### src/rtl/hazard_pkg.sv
// Shared types and helpers for the ID-stage hazard scoreboard.
package hazard_pkg;

  typedef enum logic [1:0] {
    LAT_ALU  = 2'd0,
    LAT_LOAD = 2'd1,
    LAT_MUL  = 2'd2
  } lat_cls_e;

  localparam int CNT_W = 2;

  // Class 3 is reserved and behaves like a multiply.
  function automatic int lat_of(input logic [1:0] cls, input int alu_lat,
                                input int load_lat, input int mul_lat);
    int v;
    case (cls)
      LAT_ALU:  v = alu_lat;
      LAT_LOAD: v = load_lat;
      default:  v = mul_lat;
    endcase
    return v;
  endfunction

endpackage

### src/rtl/hazard_sb_entry.sv
// One scoreboard countdown entry: cycles left until the register's pending result is forwardable.
module hazard_sb_entry #(
  parameter int CNT_W = 2
) (
  input  logic             i_clk,
  input  logic             i_rst_n,
  input  logic             i_load,
  input  logic [CNT_W-1:0] i_load_val,
  output logic [CNT_W-1:0] o_cnt,
  output logic             o_busy
);

  logic [CNT_W-1:0] r_cnt;

  // A new issue to this register replaces whatever is left of the older countdown.
  always_ff @(posedge i_clk or negedge i_rst_n) begin
    if (!i_rst_n) begin
      r_cnt <= '0;
    end else if (i_load) begin
      r_cnt <= i_load_val;
    end else if (r_cnt != '0) begin
      r_cnt <= r_cnt - 1'b1;
    end
  end

  assign o_cnt  = r_cnt;
  assign o_busy = (r_cnt != '0);

endmodule

### src/rtl/hazard_scoreboard.sv
// ID-stage RAW/WAW hazard detector with per-register latency countdowns.
// Optional build macro HAZARD_SB_PERF_EN adds a free-running stall-cycle counter port.
module hazard_scoreboard
  import hazard_pkg::*;
#(
  parameter int REG_ADDR_W = 5,
  parameter int NUM_REGS   = 32,
  parameter int ALU_LAT    = 0,
  parameter int LOAD_LAT   = 1,
  parameter int MUL_LAT    = 3,
  parameter int CNT_W      = hazard_pkg::CNT_W
) (
  input  logic                  i_clk,
  input  logic                  i_rst_n,
  input  logic                  i_id_valid,
  input  logic [REG_ADDR_W-1:0] i_id_rs,
  input  logic [REG_ADDR_W-1:0] i_id_rt,
  input  logic                  i_id_rs_used,
  input  logic                  i_id_rt_used,
  input  logic                  i_id_wr_en,
  input  logic [REG_ADDR_W-1:0] i_id_rd,
  input  logic [1:0]            i_id_lat_cls,
  input  logic                  i_id_flush,
  output logic                  o_pc_stall,
  output logic                  o_if_id_stall,
  output logic                  o_control_mux,
  output logic [NUM_REGS-1:0]   o_busy_vec
`ifdef HAZARD_SB_PERF_EN
  ,
  output logic [31:0]           o_stall_cycles
`endif
);

  logic [CNT_W-1:0] w_cnt [NUM_REGS];
  logic [CNT_W-1:0] w_lat;
  logic             w_raw;
  logic             w_waw;
  logic             w_stall;
  logic             w_issue;
  logic             w_rd_nz;

  // r0 is architecturally constant, so it never has a pending write.
  assign w_cnt[0]      = '0;
  assign o_busy_vec[0] = 1'b0;

  genvar gi;
  generate
    for (gi = 1; gi < NUM_REGS; gi++) begin : g_entry
      hazard_sb_entry #(.CNT_W(CNT_W)) u_entry (
        .i_clk      (i_clk),
        .i_rst_n    (i_rst_n),
        .i_load     (w_issue && (i_id_rd == REG_ADDR_W'(gi))),
        .i_load_val (w_lat),
        .o_cnt      (w_cnt[gi]),
        .o_busy     (o_busy_vec[gi])
      );
    end
  endgenerate

  assign w_lat   = CNT_W'(lat_of(i_id_lat_cls, ALU_LAT, LOAD_LAT, MUL_LAT));
  assign w_rd_nz = (i_id_rd != '0);

  // Hazard compare is purely combinational so the stall lands in the same cycle as ID.
  always_comb begin
    w_raw   = 1'b0;
    w_waw   = 1'b0;
    w_stall = 1'b0;
    w_issue = 1'b0;
    w_raw = i_id_valid &&
            ((i_id_rs_used && (w_cnt[i_id_rs] != '0)) ||
             (i_id_rt_used && (w_cnt[i_id_rt] != '0)));
    // A shorter-latency write behind a longer one would let the stale value land last.
    w_waw   = i_id_valid && i_id_wr_en && w_rd_nz && (w_cnt[i_id_rd] > w_lat);
    w_stall = (w_raw || w_waw) && !i_id_flush;
    w_issue = i_id_valid && !w_stall && !i_id_flush && i_id_wr_en && w_rd_nz;
  end

  assign o_pc_stall    = w_stall;
  assign o_if_id_stall = w_stall;
  assign o_control_mux = w_stall;

`ifdef HAZARD_SB_PERF_EN
  logic [31:0] r_stall_cycles;

  // Counts stalled cycles; wraps naturally at the top of the 32-bit range.
  always_ff @(posedge i_clk or negedge i_rst_n) begin
    if (!i_rst_n) begin
      r_stall_cycles <= '0;
    end else if (w_stall) begin
      r_stall_cycles <= r_stall_cycles + 32'd1;
    end
  end

  assign o_stall_cycles = r_stall_cycles;
`endif

endmodule

### config.mk
export PLATFORM = ihp-sg13g2
export DESIGN_NAME = hazard_scoreboard
export DESIGN_NICKNAME = d
export VERILOG_FILES = /design/src/rtl/hazard_pkg.sv /design/src/rtl/hazard_sb_entry.sv /design/src/rtl/hazard_scoreboard.sv
export SDC_FILE = /design/constraint.sdc
export NUM_CORES = 1
export LEC_CHECK = 0
export BUFFER_PORTS_ARGS = -buffer_cell sg13g2_buf_2
export CAP_MARGIN = 20
export CORE_ASPECT_RATIO = 1.1
export CORE_MARGIN = 20
export CORE_UTILIZATION = 57
export DETAILED_ROUTE_END_ITERATION = 8
export GPL_TIMING_DRIVEN = 0
export PLACE_DENSITY = 0.84
export SLEW_MARGIN = 10
export SYNTH_ARGS = -nofsm -noshare
export SYNTH_HDL_FRONTEND = slang
export SYNTH_SLANG_ARGS = --single-unit
### constraint.sdc
create_clock -name i_clk -period 2 [get_ports i_clk]
set_input_delay 0.2 -clock i_clk [delete_from_list [all_inputs] [get_ports i_clk]]
set_output_delay 0.2 -clock i_clk [all_outputs]
set_load 0.01 [all_outputs]
After elaboration in Yosys (flattened, before gate mapping). Index checks and enable logic that the tools add are counted.

Equality and inequality tests: 32. Reductions and logical operators: 112. $lt $le $gt $ge: 4. Multiplexer cells: 72. Bitwise gates (word level): 3. Add/subtract/negate cells: 31.

Operators with widths (number): two-way mux 2 bit (68); nonzero test 2 bit (64); equality test 5 bit (second input constant) (16); subtractor 2 x 1 -> 2 bit (second input constant) (31); logical AND 1 bit (42); equality test 5 x 4 -> 1 bit (second input constant) (8); binary-select mux 2 bit (select 5 bit) (3); equality test 5 x 3 -> 1 bit (second input constant) (4); >= comparator 6 bit (second input constant) (3); NOT 5 -> 6 bit (3); equality test 5 x 2 -> 1 bit (second input constant) (2); equality test 5 x 1 -> 1 bit (second input constant) (1); nonzero test 5 bit (1); one-hot mux 2 bit (2 select lines) (1); equality test 2 x 1 -> 1 bit (second input constant) (1); > comparator 2 bit (1); logical NOT 1 bit (2); logical NOT 2 bit (1); logical OR 1 bit (2).

Bits in registers: 62. Word-level logic and storage cells: 285. Input bits: 24. Output and inout port bits: 35.

Logic depth before layout (Yosys ltp). Gate-level depths: netlist (run 1).

Word-level depth: 17. Mapped depth: 12. Depth with buffers taken out: 9.

By module. Synthesis (run 1) repeated with hierarchy kept, for this count alone.

Cells, all modules: 533. Area total of the unflattened synthesis: 8311.7 sq um.

By module, submodules not included: hazard_sb_entry (area each 157.9 sq um, seq. area each 98.0 sq um, instances 31, cells an instance 9); hazard_scoreboard (area each 3418.2 sq um, seq. area each 0.0 sq um, instances 1, cells an instance 254).

Worst setup path before layout (run 1). No wires, ideal clock.

Path kind: input to register. Start point: input i_id_rd[1]. End point: register g_entry[18].u_entry.r_cnt[0]. Arrival time: 1.559 ns. Slack: 0.323 ns. Stages on the path: 12. Cell sequence: buf_16 -> buf_16 -> mux2_1 -> mux4_1 -> nand2b_1 -> a22oi_1 -> o21ai_1 -> a221oi_1 -> buf_8 -> buf_16 -> nand4_1 -> mux2_1.

Longest elaborated chain between the ends: 15.

Ends and longest elaborated chain: from (decl) (RTL line hazard_scoreboard.sv:21) `input logic [REG_ADDR_W-1:0] i_id_rd,`; NOT 5 -> 6 bit (not written as such) (RTL line hazard_scoreboard.sv:73) `w_waw = i_id_valid && i_id_wr_en && w_rd_nz && (w_cnt[i_id_rd] > w_lat);`; binary-select mux 2 bit (select 5 bit) (RTL line hazard_scoreboard.sv:73); two-way mux 2 bit (not written as such) (2 in series) (RTL line hazard_scoreboard.sv:73); > comparator 2 bit (RTL line hazard_scoreboard.sv:73); logical AND 1 bit (RTL line hazard_scoreboard.sv:73); logical OR 1 bit (RTL line hazard_scoreboard.sv:74) `w_stall = (w_raw || w_waw) && !i_id_flush;`; logical AND 1 bit (RTL line hazard_scoreboard.sv:74); logical NOT 1 bit (RTL line hazard_scoreboard.sv:75) `w_issue = i_id_valid && !w_stall && !i_id_flush && i_id_wr_en && w_rd_nz;`; logical AND 1 bit (4 in series) (RTL line hazard_scoreboard.sv:75); logical AND 1 bit * (RTL line hazard_scoreboard.sv:52) `.i_load (w_issue && (i_id_rd == REG_ADDR_W'(gi))),`; two-way mux 2 bit / nonzero test 2 bit (equally long branches); to (signal assigned) (RTL line hazard_sb_entry.sv:20) `r_cnt <= i_load_val;`; to (signal assigned) (RTL line hazard_sb_entry.sv:22) `r_cnt <= r_cnt - 1'b1;`; to (decl) (RTL line hazard_sb_entry.sv:13) `logic [CNT_W-1:0] r_cnt;`.

Every way passes the cells marked *; elsewhere a longest branch is shown, timed or not. The select of a mux whose other input is x is not followed. A chain may end at the register's enable or synchronous reset.

Worst setup path after layout (run 1).
Start point: register g_entry[15].u_entry.r_cnt[0]. End point: register g_entry[28].u_entry.r_cnt[0].

Longest elaborated chain between the ends: 16.

Ends and longest elaborated chain: from (decl) (RTL line hazard_sb_entry.sv:13); from (signal assigned) (RTL line hazard_sb_entry.sv:20); from (signal assigned) (RTL line hazard_sb_entry.sv:22); binary-select mux 2 bit (select 5 bit) (on tied branches) (RTL line hazard_scoreboard.sv:70, hazard_scoreboard.sv:71); two-way mux 2 bit (on tied branches) (2 in series) (RTL line hazard_scoreboard.sv:70, hazard_scoreboard.sv:71); nonzero test 2 bit (on tied branches) (RTL line hazard_scoreboard.sv:70, hazard_scoreboard.sv:71); logical AND 1 bit (on tied branches) (RTL line hazard_scoreboard.sv:70, hazard_scoreboard.sv:71); logical OR 1 bit (RTL line hazard_scoreboard.sv:70) `((i_id_rs_used && (w_cnt[i_id_rs] != '0)) ||`; logical AND 1 bit (RTL line hazard_scoreboard.sv:69) `w_raw = i_id_valid &&`; logical OR 1 bit * (RTL line hazard_scoreboard.sv:74); logical AND 1 bit * (RTL line hazard_scoreboard.sv:74); logical NOT 1 bit * (RTL line hazard_scoreboard.sv:75); logical AND 1 bit * (4 in series) (RTL line hazard_scoreboard.sv:75); logical AND 1 bit * (RTL line hazard_scoreboard.sv:52); two-way mux 2 bit / nonzero test 2 bit (equally long branches); to (signal assigned) (RTL line hazard_sb_entry.sv:20); to (signal assigned) (RTL line hazard_sb_entry.sv:22); to (decl) (RTL line hazard_sb_entry.sv:13).

Marked as above.

==> impl_metrics.yaml, run 1 <==
die:
  taps: 0
  fp.dieH_microns: 166
  die_area_sq_mm: 0.0256
  num_rows: 32
  fp.dieW_microns: 154
  io_pins: 59
  core_sq_mm: 0.0138
  initial_core_util_pct: 59.6
synth:
  synth_area_sq_mm: 0.00820
  syn_avg_cell_area_sq_um: 17.8
  netlist_instances: 461
  yosys.area_share.simple_pct: 20.7
  yosysWarningCount: 1
  synth-compound-area-share_pct: 3.98
  synth_comb_area_leader: "multiplexers"
  yosys_register_bits: 62
  synth_area_leaders: "dfrbpq_1 37%, mux2_1 18%, mux4_1 10%"
  synth-xor-area-share_pct: 0
  syn-num-nets: 485
  synth.area.mux_share_pct: 27.9
  synth_top_cell_by_area: "dfrbpq_1"
  synth_cell_types: 29
  ys_seq_area_share_pct: 37.0
  synth_top_area_share_pct: 37.0
critical_path:
  startpoint: "g_entry[15].u_entry.o_cnt[0]$_DFFE_PN0P_"
  start_kind: "flip-flop"
  path_class: "reg2reg"
  crit_family: "multiplexers"
  crit_top_cell: "mux2_1"
  critPathMaxFanout: 8
  reg2reg_from: "g_entry[15].u_entry.o_cnt[0]$_DFFE_PN0P_"
  crit_buf_inv: 3
  crit_chain: "or2_1 > mux4_1 > mux2_1 > a21oi_2 > a22oi_1 > a221oi_1 > buf_8 > buf_16 > buf_4 > nand4_1 > mux2_1"
  cpPeakStageDelay_ps: 220
  cp_data_required_time_ps: 2210
  worstPathArrival_ps: 2190
  endpoint_kind: "flip-flop"
  cp_slowest_cell: "mux4_1"
clocking:
  root_buffer: "buf_4"
  clock_latency_ps: 330
  cts_tree: "done"
  htreeDepth: 4
  clkSlewWorstSetupHoldPaths_ps: 30
  clock_path_buffers: 2
  cts_hold_buf: 0
  cts_sinks: 62
  numCtsBuffers: 17
drt:
  drc_errors: 0
  firstDrtPassIters: 4
  via_count: 4086
  ant_nets: 0
  wire_per_inst_microns: 32.6
  drtIter0Drc: 337
  via_per_inst: 6.93
  wirelength_mm: 19.3
finish:
  fillCellCount: 601
  layout_commonest_cell: "buf_1"
  layoutNonFillerInstCount: 590
  mostFrequentLayoutCells: "81 x buf_1, 80 x mux2_1, 75 x buf_2, 46 x dfrbpq_1"
  num_antenna_cells: 0
  nNetsFinal: 614
  drive_gt1_share_pct: 24.9
  utilization_pct: 70.3
  areaGrowthSynthToFinish_pct: 17.9
  largest_reg_flops: 62
global_routing:
  grt-ovfl-total: 0
  grt_max_degree: 17
  antenna_found_initial: 0
  grt_pass1_wl_mm: 28.6
  grt_pass1_vias: 3963
  grtUsageTotal_pct: 9.90
power:
  pwr-share-clk_pct: 32.9
  p_total_mw: 2.92
  p_leak_nw: 334
  power.share.switching_pct: 17.1
  power_density_mw_per_mm2: 302
  seqPwrFrac_pct: 57.6
  comb_power_share_pct: 9.5
  p_switching_mw: 0.501
  peakVddDrop_mv: 9.53
  internal_power_mw: 2.42
sta:
  finalHoldViolations: 0
  fmax_mhz: 506
  whs_ps: 195
  maxSlewViolCount: 0
  finalSetupViolCount: 0
  drv_fanout: 1
  period_needed_ps: 1980
  worst_pin_slew_ps: 329
  max_slew_margin_pct: 86.9
  finClkSkew_ps: 4.09
  timing.final.crit_share_pct: 98.9
  fin_tns_setup_ps: 0
run:
  cap_viol_max_count: 0
hold_path:
  hp-start: "i_id_lat_cls[1]"
  hold_path.class: "in2reg"
place:
  placedCellCount: 542
  gp_congestion: 0.530
  portBuffers: 49
  hpwl_mm: 14.5
outcome:
  status: "finished with violations"
  violations: "max-fanout violations"
through the flow:
stage,worst slack (ps),instance area (sq um)
3_3_place_gp,27.8,8640
4_1_cts,2.00,9460
6_report,23.0,9670
2_1_floorplan,323,8200
5_1_grt,-32.2,9670
3_5_place_dp,-962,8880
cells by family (layout without fill, tap and decap cells):
| logic type | count (synthesis) | count (layout) |
|---|---|---|
| AND/OR/NAND/NOR | 183 | 183 |
| flip-flops | 62 | 62 |
| buffers and inverters | 82 | 211 |
| AO/OA/AOI/OAI | 31 | 31 |
| other | 1 | 1 |
| multiplexers | 102 | 102 |
per-layer routing:
layer | global-route usage [%] | vias to the layer above | wire length [microns]
Metal3 | 14.6 | 215 | 7900
Metal2 | 26.3 | 1927 | 10000
Metal5 | 0 | - | 44
Metal4 | 0.0526 | 5 | 1310
Metal1 | - | 1939 | -
power by group through the flow:
stage | Clock (mW) | Combinational, mW | Sequential, mW
3_3_place_gp | 0 | 0.239 | 1.70
2_1_floorplan | 0 | 0.171 | 1.70
3_5_place_dp | 0 | 0.260 | 1.70
6_report | 0.962 | 0.278 | 1.68
5_1_grt | 1.02 | 0.291 | 1.68
4_1_cts | 0.968 | 0.265 | 1.68
path summary, 6_finish.rpt:
kind / endpoint / slack (ps) / depth (start not counted)
max reg2reg: g_entry[28].u_entry.o_cnt[0]$_DFFE_PN0P_ / 20 / 11
min in group asynchronous: g_entry[29].u_entry.o_cnt[1]$_DFFE_PN0P_ / 260 / 2
min reg2reg: g_entry[22].u_entry.o_cnt[0]$_DFFE_PN0P_ / 380 / 2
max: g_entry[28].u_entry.o_cnt[0]$_DFFE_PN0P_ / 20 / 11
min: g_entry[22].u_entry.o_cnt[1]$_DFFE_PN0P_ / 190 / 2
max in group asynchronous: g_entry[26].u_entry.o_cnt[1]$_DFFE_PN0P_ / 1430 / 3
worst register-to-register path: stages, from the launching register on:
cell and delay [ps]:
dfrbpq_2 190, or2_1 160, mux4_1 220, mux2_1 130, a21oi_2 90, a22oi_1 120, a221oi_1 220, buf_8 150
buf_16 70, buf_4 110, nand4_1 200, mux2_1 190
Yosys cell counts:
| cell | n |
|---|---|
| mux2_1 | 80 |
| nor4_1 | 5 |
| nor3_1 | 6 |
| a221oi_1 | 4 |
| nand4_1 | 30 |
| nor2b_2 | 1 |
| buf_1 | 45 |
| nor2_1 | 21 |
| mux4_1 | 22 |
| nand2_1 | 4 |
| nand2b_1 | 9 |
| nor2b_1 | 38 |
| inv_2 | 2 |
| dfrbpq_1 | 62 |
| a21o_1 | 2 |
| buf_4 | 5 |
| o21ai_1 | 5 |
| a22oi_1 | 9 |
| tielo | 1 |
| or2_1 | 23 |
| buf_8 | 2 |
| and2_1 | 38 |
| or3_1 | 3 |
| buf_2 | 7 |
| nand3_1 | 1 |
| inv_1 | 16 |
| nor2_2 | 4 |
| buf_16 | 5 |
| a21oi_1 | 11 |
final cells by class:
| type | instances | area (sq um) | share of cell area (%) |
|---|---|---|---|
| multi-input cells | 316 | 4370 | 45.2 |
| flip-flops and latches | 62 | 3070 | 31.7 |
| repair buffers | 110 | 983 | 10.2 |
| plain buffers | 64 | 737 | 7.62 |
| clock buffers | 17 | 392 | 4.05 |
| inverters | 18 | 105 | 1.09 |
| clock inverters | 2 | 10.9 | 0.113 |
| tie cells | 1 | 7.26 | 0.0751 |
what timing repair did:
item | CTS | global route
gates resized for setup | 12 | 34
endpoints found under the setup margin | 65 | 59
cloned | 0 | 0
pin swaps | 23 | 18
setup buffers | 16 | 13
(Power assumes the default switching activity.)
==> run 2: changes to the inputs <==
- RECOVER_POWER: default -> 50
==> run 2 against run 1 <==
Cell count unchanged; highest routed layer unchanged; wire length about the same; worst setup slack unchanged; critical path depth unchanged; the run still ends with max-fanout violations unresolved; critical endpoint unchanged; sequential share of layout area about the same; maximum frequency unchanged; clock skew unchanged; hold slack unchanged; clock power about the same.
==> impl_metrics.yaml, run 2 (synthesis gave the netlist of run 1 again) <==
critical_path:
  rr_endpoint: "g_entry[28].u_entry.o_cnt[0]$_DFFE_PN0P_"
  r2r_setup_slack_ps: 20
  start_kind: "flip-flop"
  reg2reg_from: "g_entry[15].u_entry.o_cnt[0]$_DFFE_PN0P_"
  startpoint: "g_entry[15].u_entry.o_cnt[0]$_DFFE_PN0P_"
  endpoint_kind: "flip-flop"
  worstSetupEndpoint: "g_entry[28].u_entry.o_cnt[0]$_DFFE_PN0P_"
  cp_data_required_time_ps: 2210
  critPathMaxFanout: 8
  worstPathArrival_ps: 2190
  path_class: "reg2reg"
  r2r_cells: 11
drt:
  drc_errors: 0
  drtIter0Drc: 337
  via_count: 4086
  ant_nets: 0
  wirelength_mm: 19.3
  via_per_inst: 6.93
  wire_per_inst_microns: 32.6
  firstDrtPassIters: 4
sta:
  finalHoldViolations: 0
  maxSlewViolCount: 0
  timing.final.crit_share_pct: 98.9
  setup_slack_ps: 23.0
  fmax_mhz: 506
  drv_fanout: 1
  finClkSkew_ps: 4.09
  whs_ps: 195
  max_slew_margin_pct: 86.9
  period_needed_ps: 1980
  finalSetupViolCount: 0
  worst_pin_slew_ps: 329
run:
  cap_viol_max_count: 0
place:
  placedCellCount: 542
  hpwl_mm: 14.5
  gp_congestion: 0.530
  placed_area_sq_mm: 0.00888
  pre_cts_ws_ps: -962
  portBuffers: 49
outcome:
  violations: "max-fanout violations"
  status: "finished with violations"
global_routing:
  grt_pass1_wl_mm: 28.6
  grt-ovfl-total: 0
  grtUsageTotal_pct: 9.90
  grt_pass1_vias: 3963
  grt_max_degree: 17
  antenna_found_initial: 0
power:
  p_total_mw: 2.92
  p_leak_nw: 335
  peakVddDrop_mv: 9.53
  power_density_mw_per_mm2: 303
die:
  initial_core_util_pct: 59.6
  core_sq_mm: 0.0138
  taps: 0
  die_area_sq_mm: 0.0256
  fp.dieH_microns: 166
  fp.dieW_microns: 154
  io_pins: 59
  num_rows: 32
finish:
  final_area_sq_mm: 0.00967
  drive_gt1_share_pct: 24.7
  layoutNonFillerInstCount: 590
  largest_reg_flops: 62
  layout_commonest_cell: "buf_1"
  mostFrequentLayoutCells: "82 x buf_1, 80 x mux2_1, 74 x buf_2, 46 x dfrbpq_1"
  areaGrowthSynthToFinish_pct: 17.9
  num_antenna_cells: 0
  nNetsFinal: 614
clocking:
  root_buffer: "buf_4"
  cts_hold_buf: 0
  clock_path_buffers: 2
  clock_latency_ps: 330
  clkSlewWorstSetupHoldPaths_ps: 30
  cts_sinks: 62
  cts_tree: "done"
  numCtsBuffers: 17
  htreeDepth: 4
hold_path:
  hold_path.class: "in2reg"
==> run 2: power by group <==
group	internal, mW	total [mW]	switching [mW]
clock	0.605	0.962	0.357
sequential	1.68	1.68	0.00231
combinational	0.137	0.278	0.141
total	2.42	2.92	0.501
==> run 2: final cells by class <==
type                    count  area, sq um
flip-flops and latches     62         3070
inverters                  18          105
multi-input cells         316         4370
plain buffers              64          737
clock inverters             2         10.9
fillers                   600         4090
clock buffers              17          392
repair buffers            110          982
tie cells                   1         7.26
==> run 2: worst max-delay path: stages (launching register included) <==
cell	delay [ps]
dfrbpq_2	190
or2_1	160
mux4_1	220
mux2_1	130
a21oi_2	90
a22oi_1	120
a221oi_1	220
buf_8	150
buf_16	70
buf_4	110
nand4_1	200
mux2_1	190
==> run 2: what timing repair did <==
item,in CTS,in global routing
endpoints found under the setup margin,65,59
pin swaps,23,18
gates resized for setup,12,34
hold endpoints to repair,0,0
setup buffers,16,13
==> run 2: worst min-delay path by stage <==
stage / to / start / slack [ps] / cells past startpoint
CTS: g_entry[22].u_entry.o_cnt[1]$_DFFE_PN0P_ / i_id_lat_cls[1] / 180 / 2
detailed placement: g_entry[29].u_entry.o_cnt[0]$_DFFE_PN0P_ / g_entry[29].u_entry.o_cnt[0]$_DFFE_PN0P_ / 380 / 2
floorplan: g_entry[10].u_entry.o_cnt[0]$_DFFE_PN0P_ / i_rst_n / 300 / 0
finish: g_entry[22].u_entry.o_cnt[1]$_DFFE_PN0P_ / i_id_lat_cls[1] / 190 / 2
global route: g_entry[22].u_entry.o_cnt[1]$_DFFE_PN0P_ / i_id_lat_cls[1] / 170 / 2
global placement: g_entry[29].u_entry.o_cnt[0]$_DFFE_PN0P_ / g_entry[29].u_entry.o_cnt[0]$_DFFE_PN0P_ / 370 / 2
==> run 2: per-stage QoR <==
stage	util (%)	setup TNS [ps]
2_1_floorplan	-	0
3_3_place_gp	62.8	0
3_5_place_dp	64.5	-48050
4_1_cts	68.8	0
5_1_grt	70.3	-476
6_report	70.3	0
==> run 2: routing by layer <==
| layer | vias up | GRT usage [%] | share of wire, % | wire, microns |
|---|---|---|---|---|
| Metal2 | 1927 | 26.3 | 52 | 10000 |
| Metal5 | - | 0 | 0.23 | 44 |
| Metal4 | 5 | 0.0526 | 6.8 | 1310 |
| Metal1 | 1939 | - | - | - |
| Metal3 | 215 | 14.6 | 41 | 7900 |
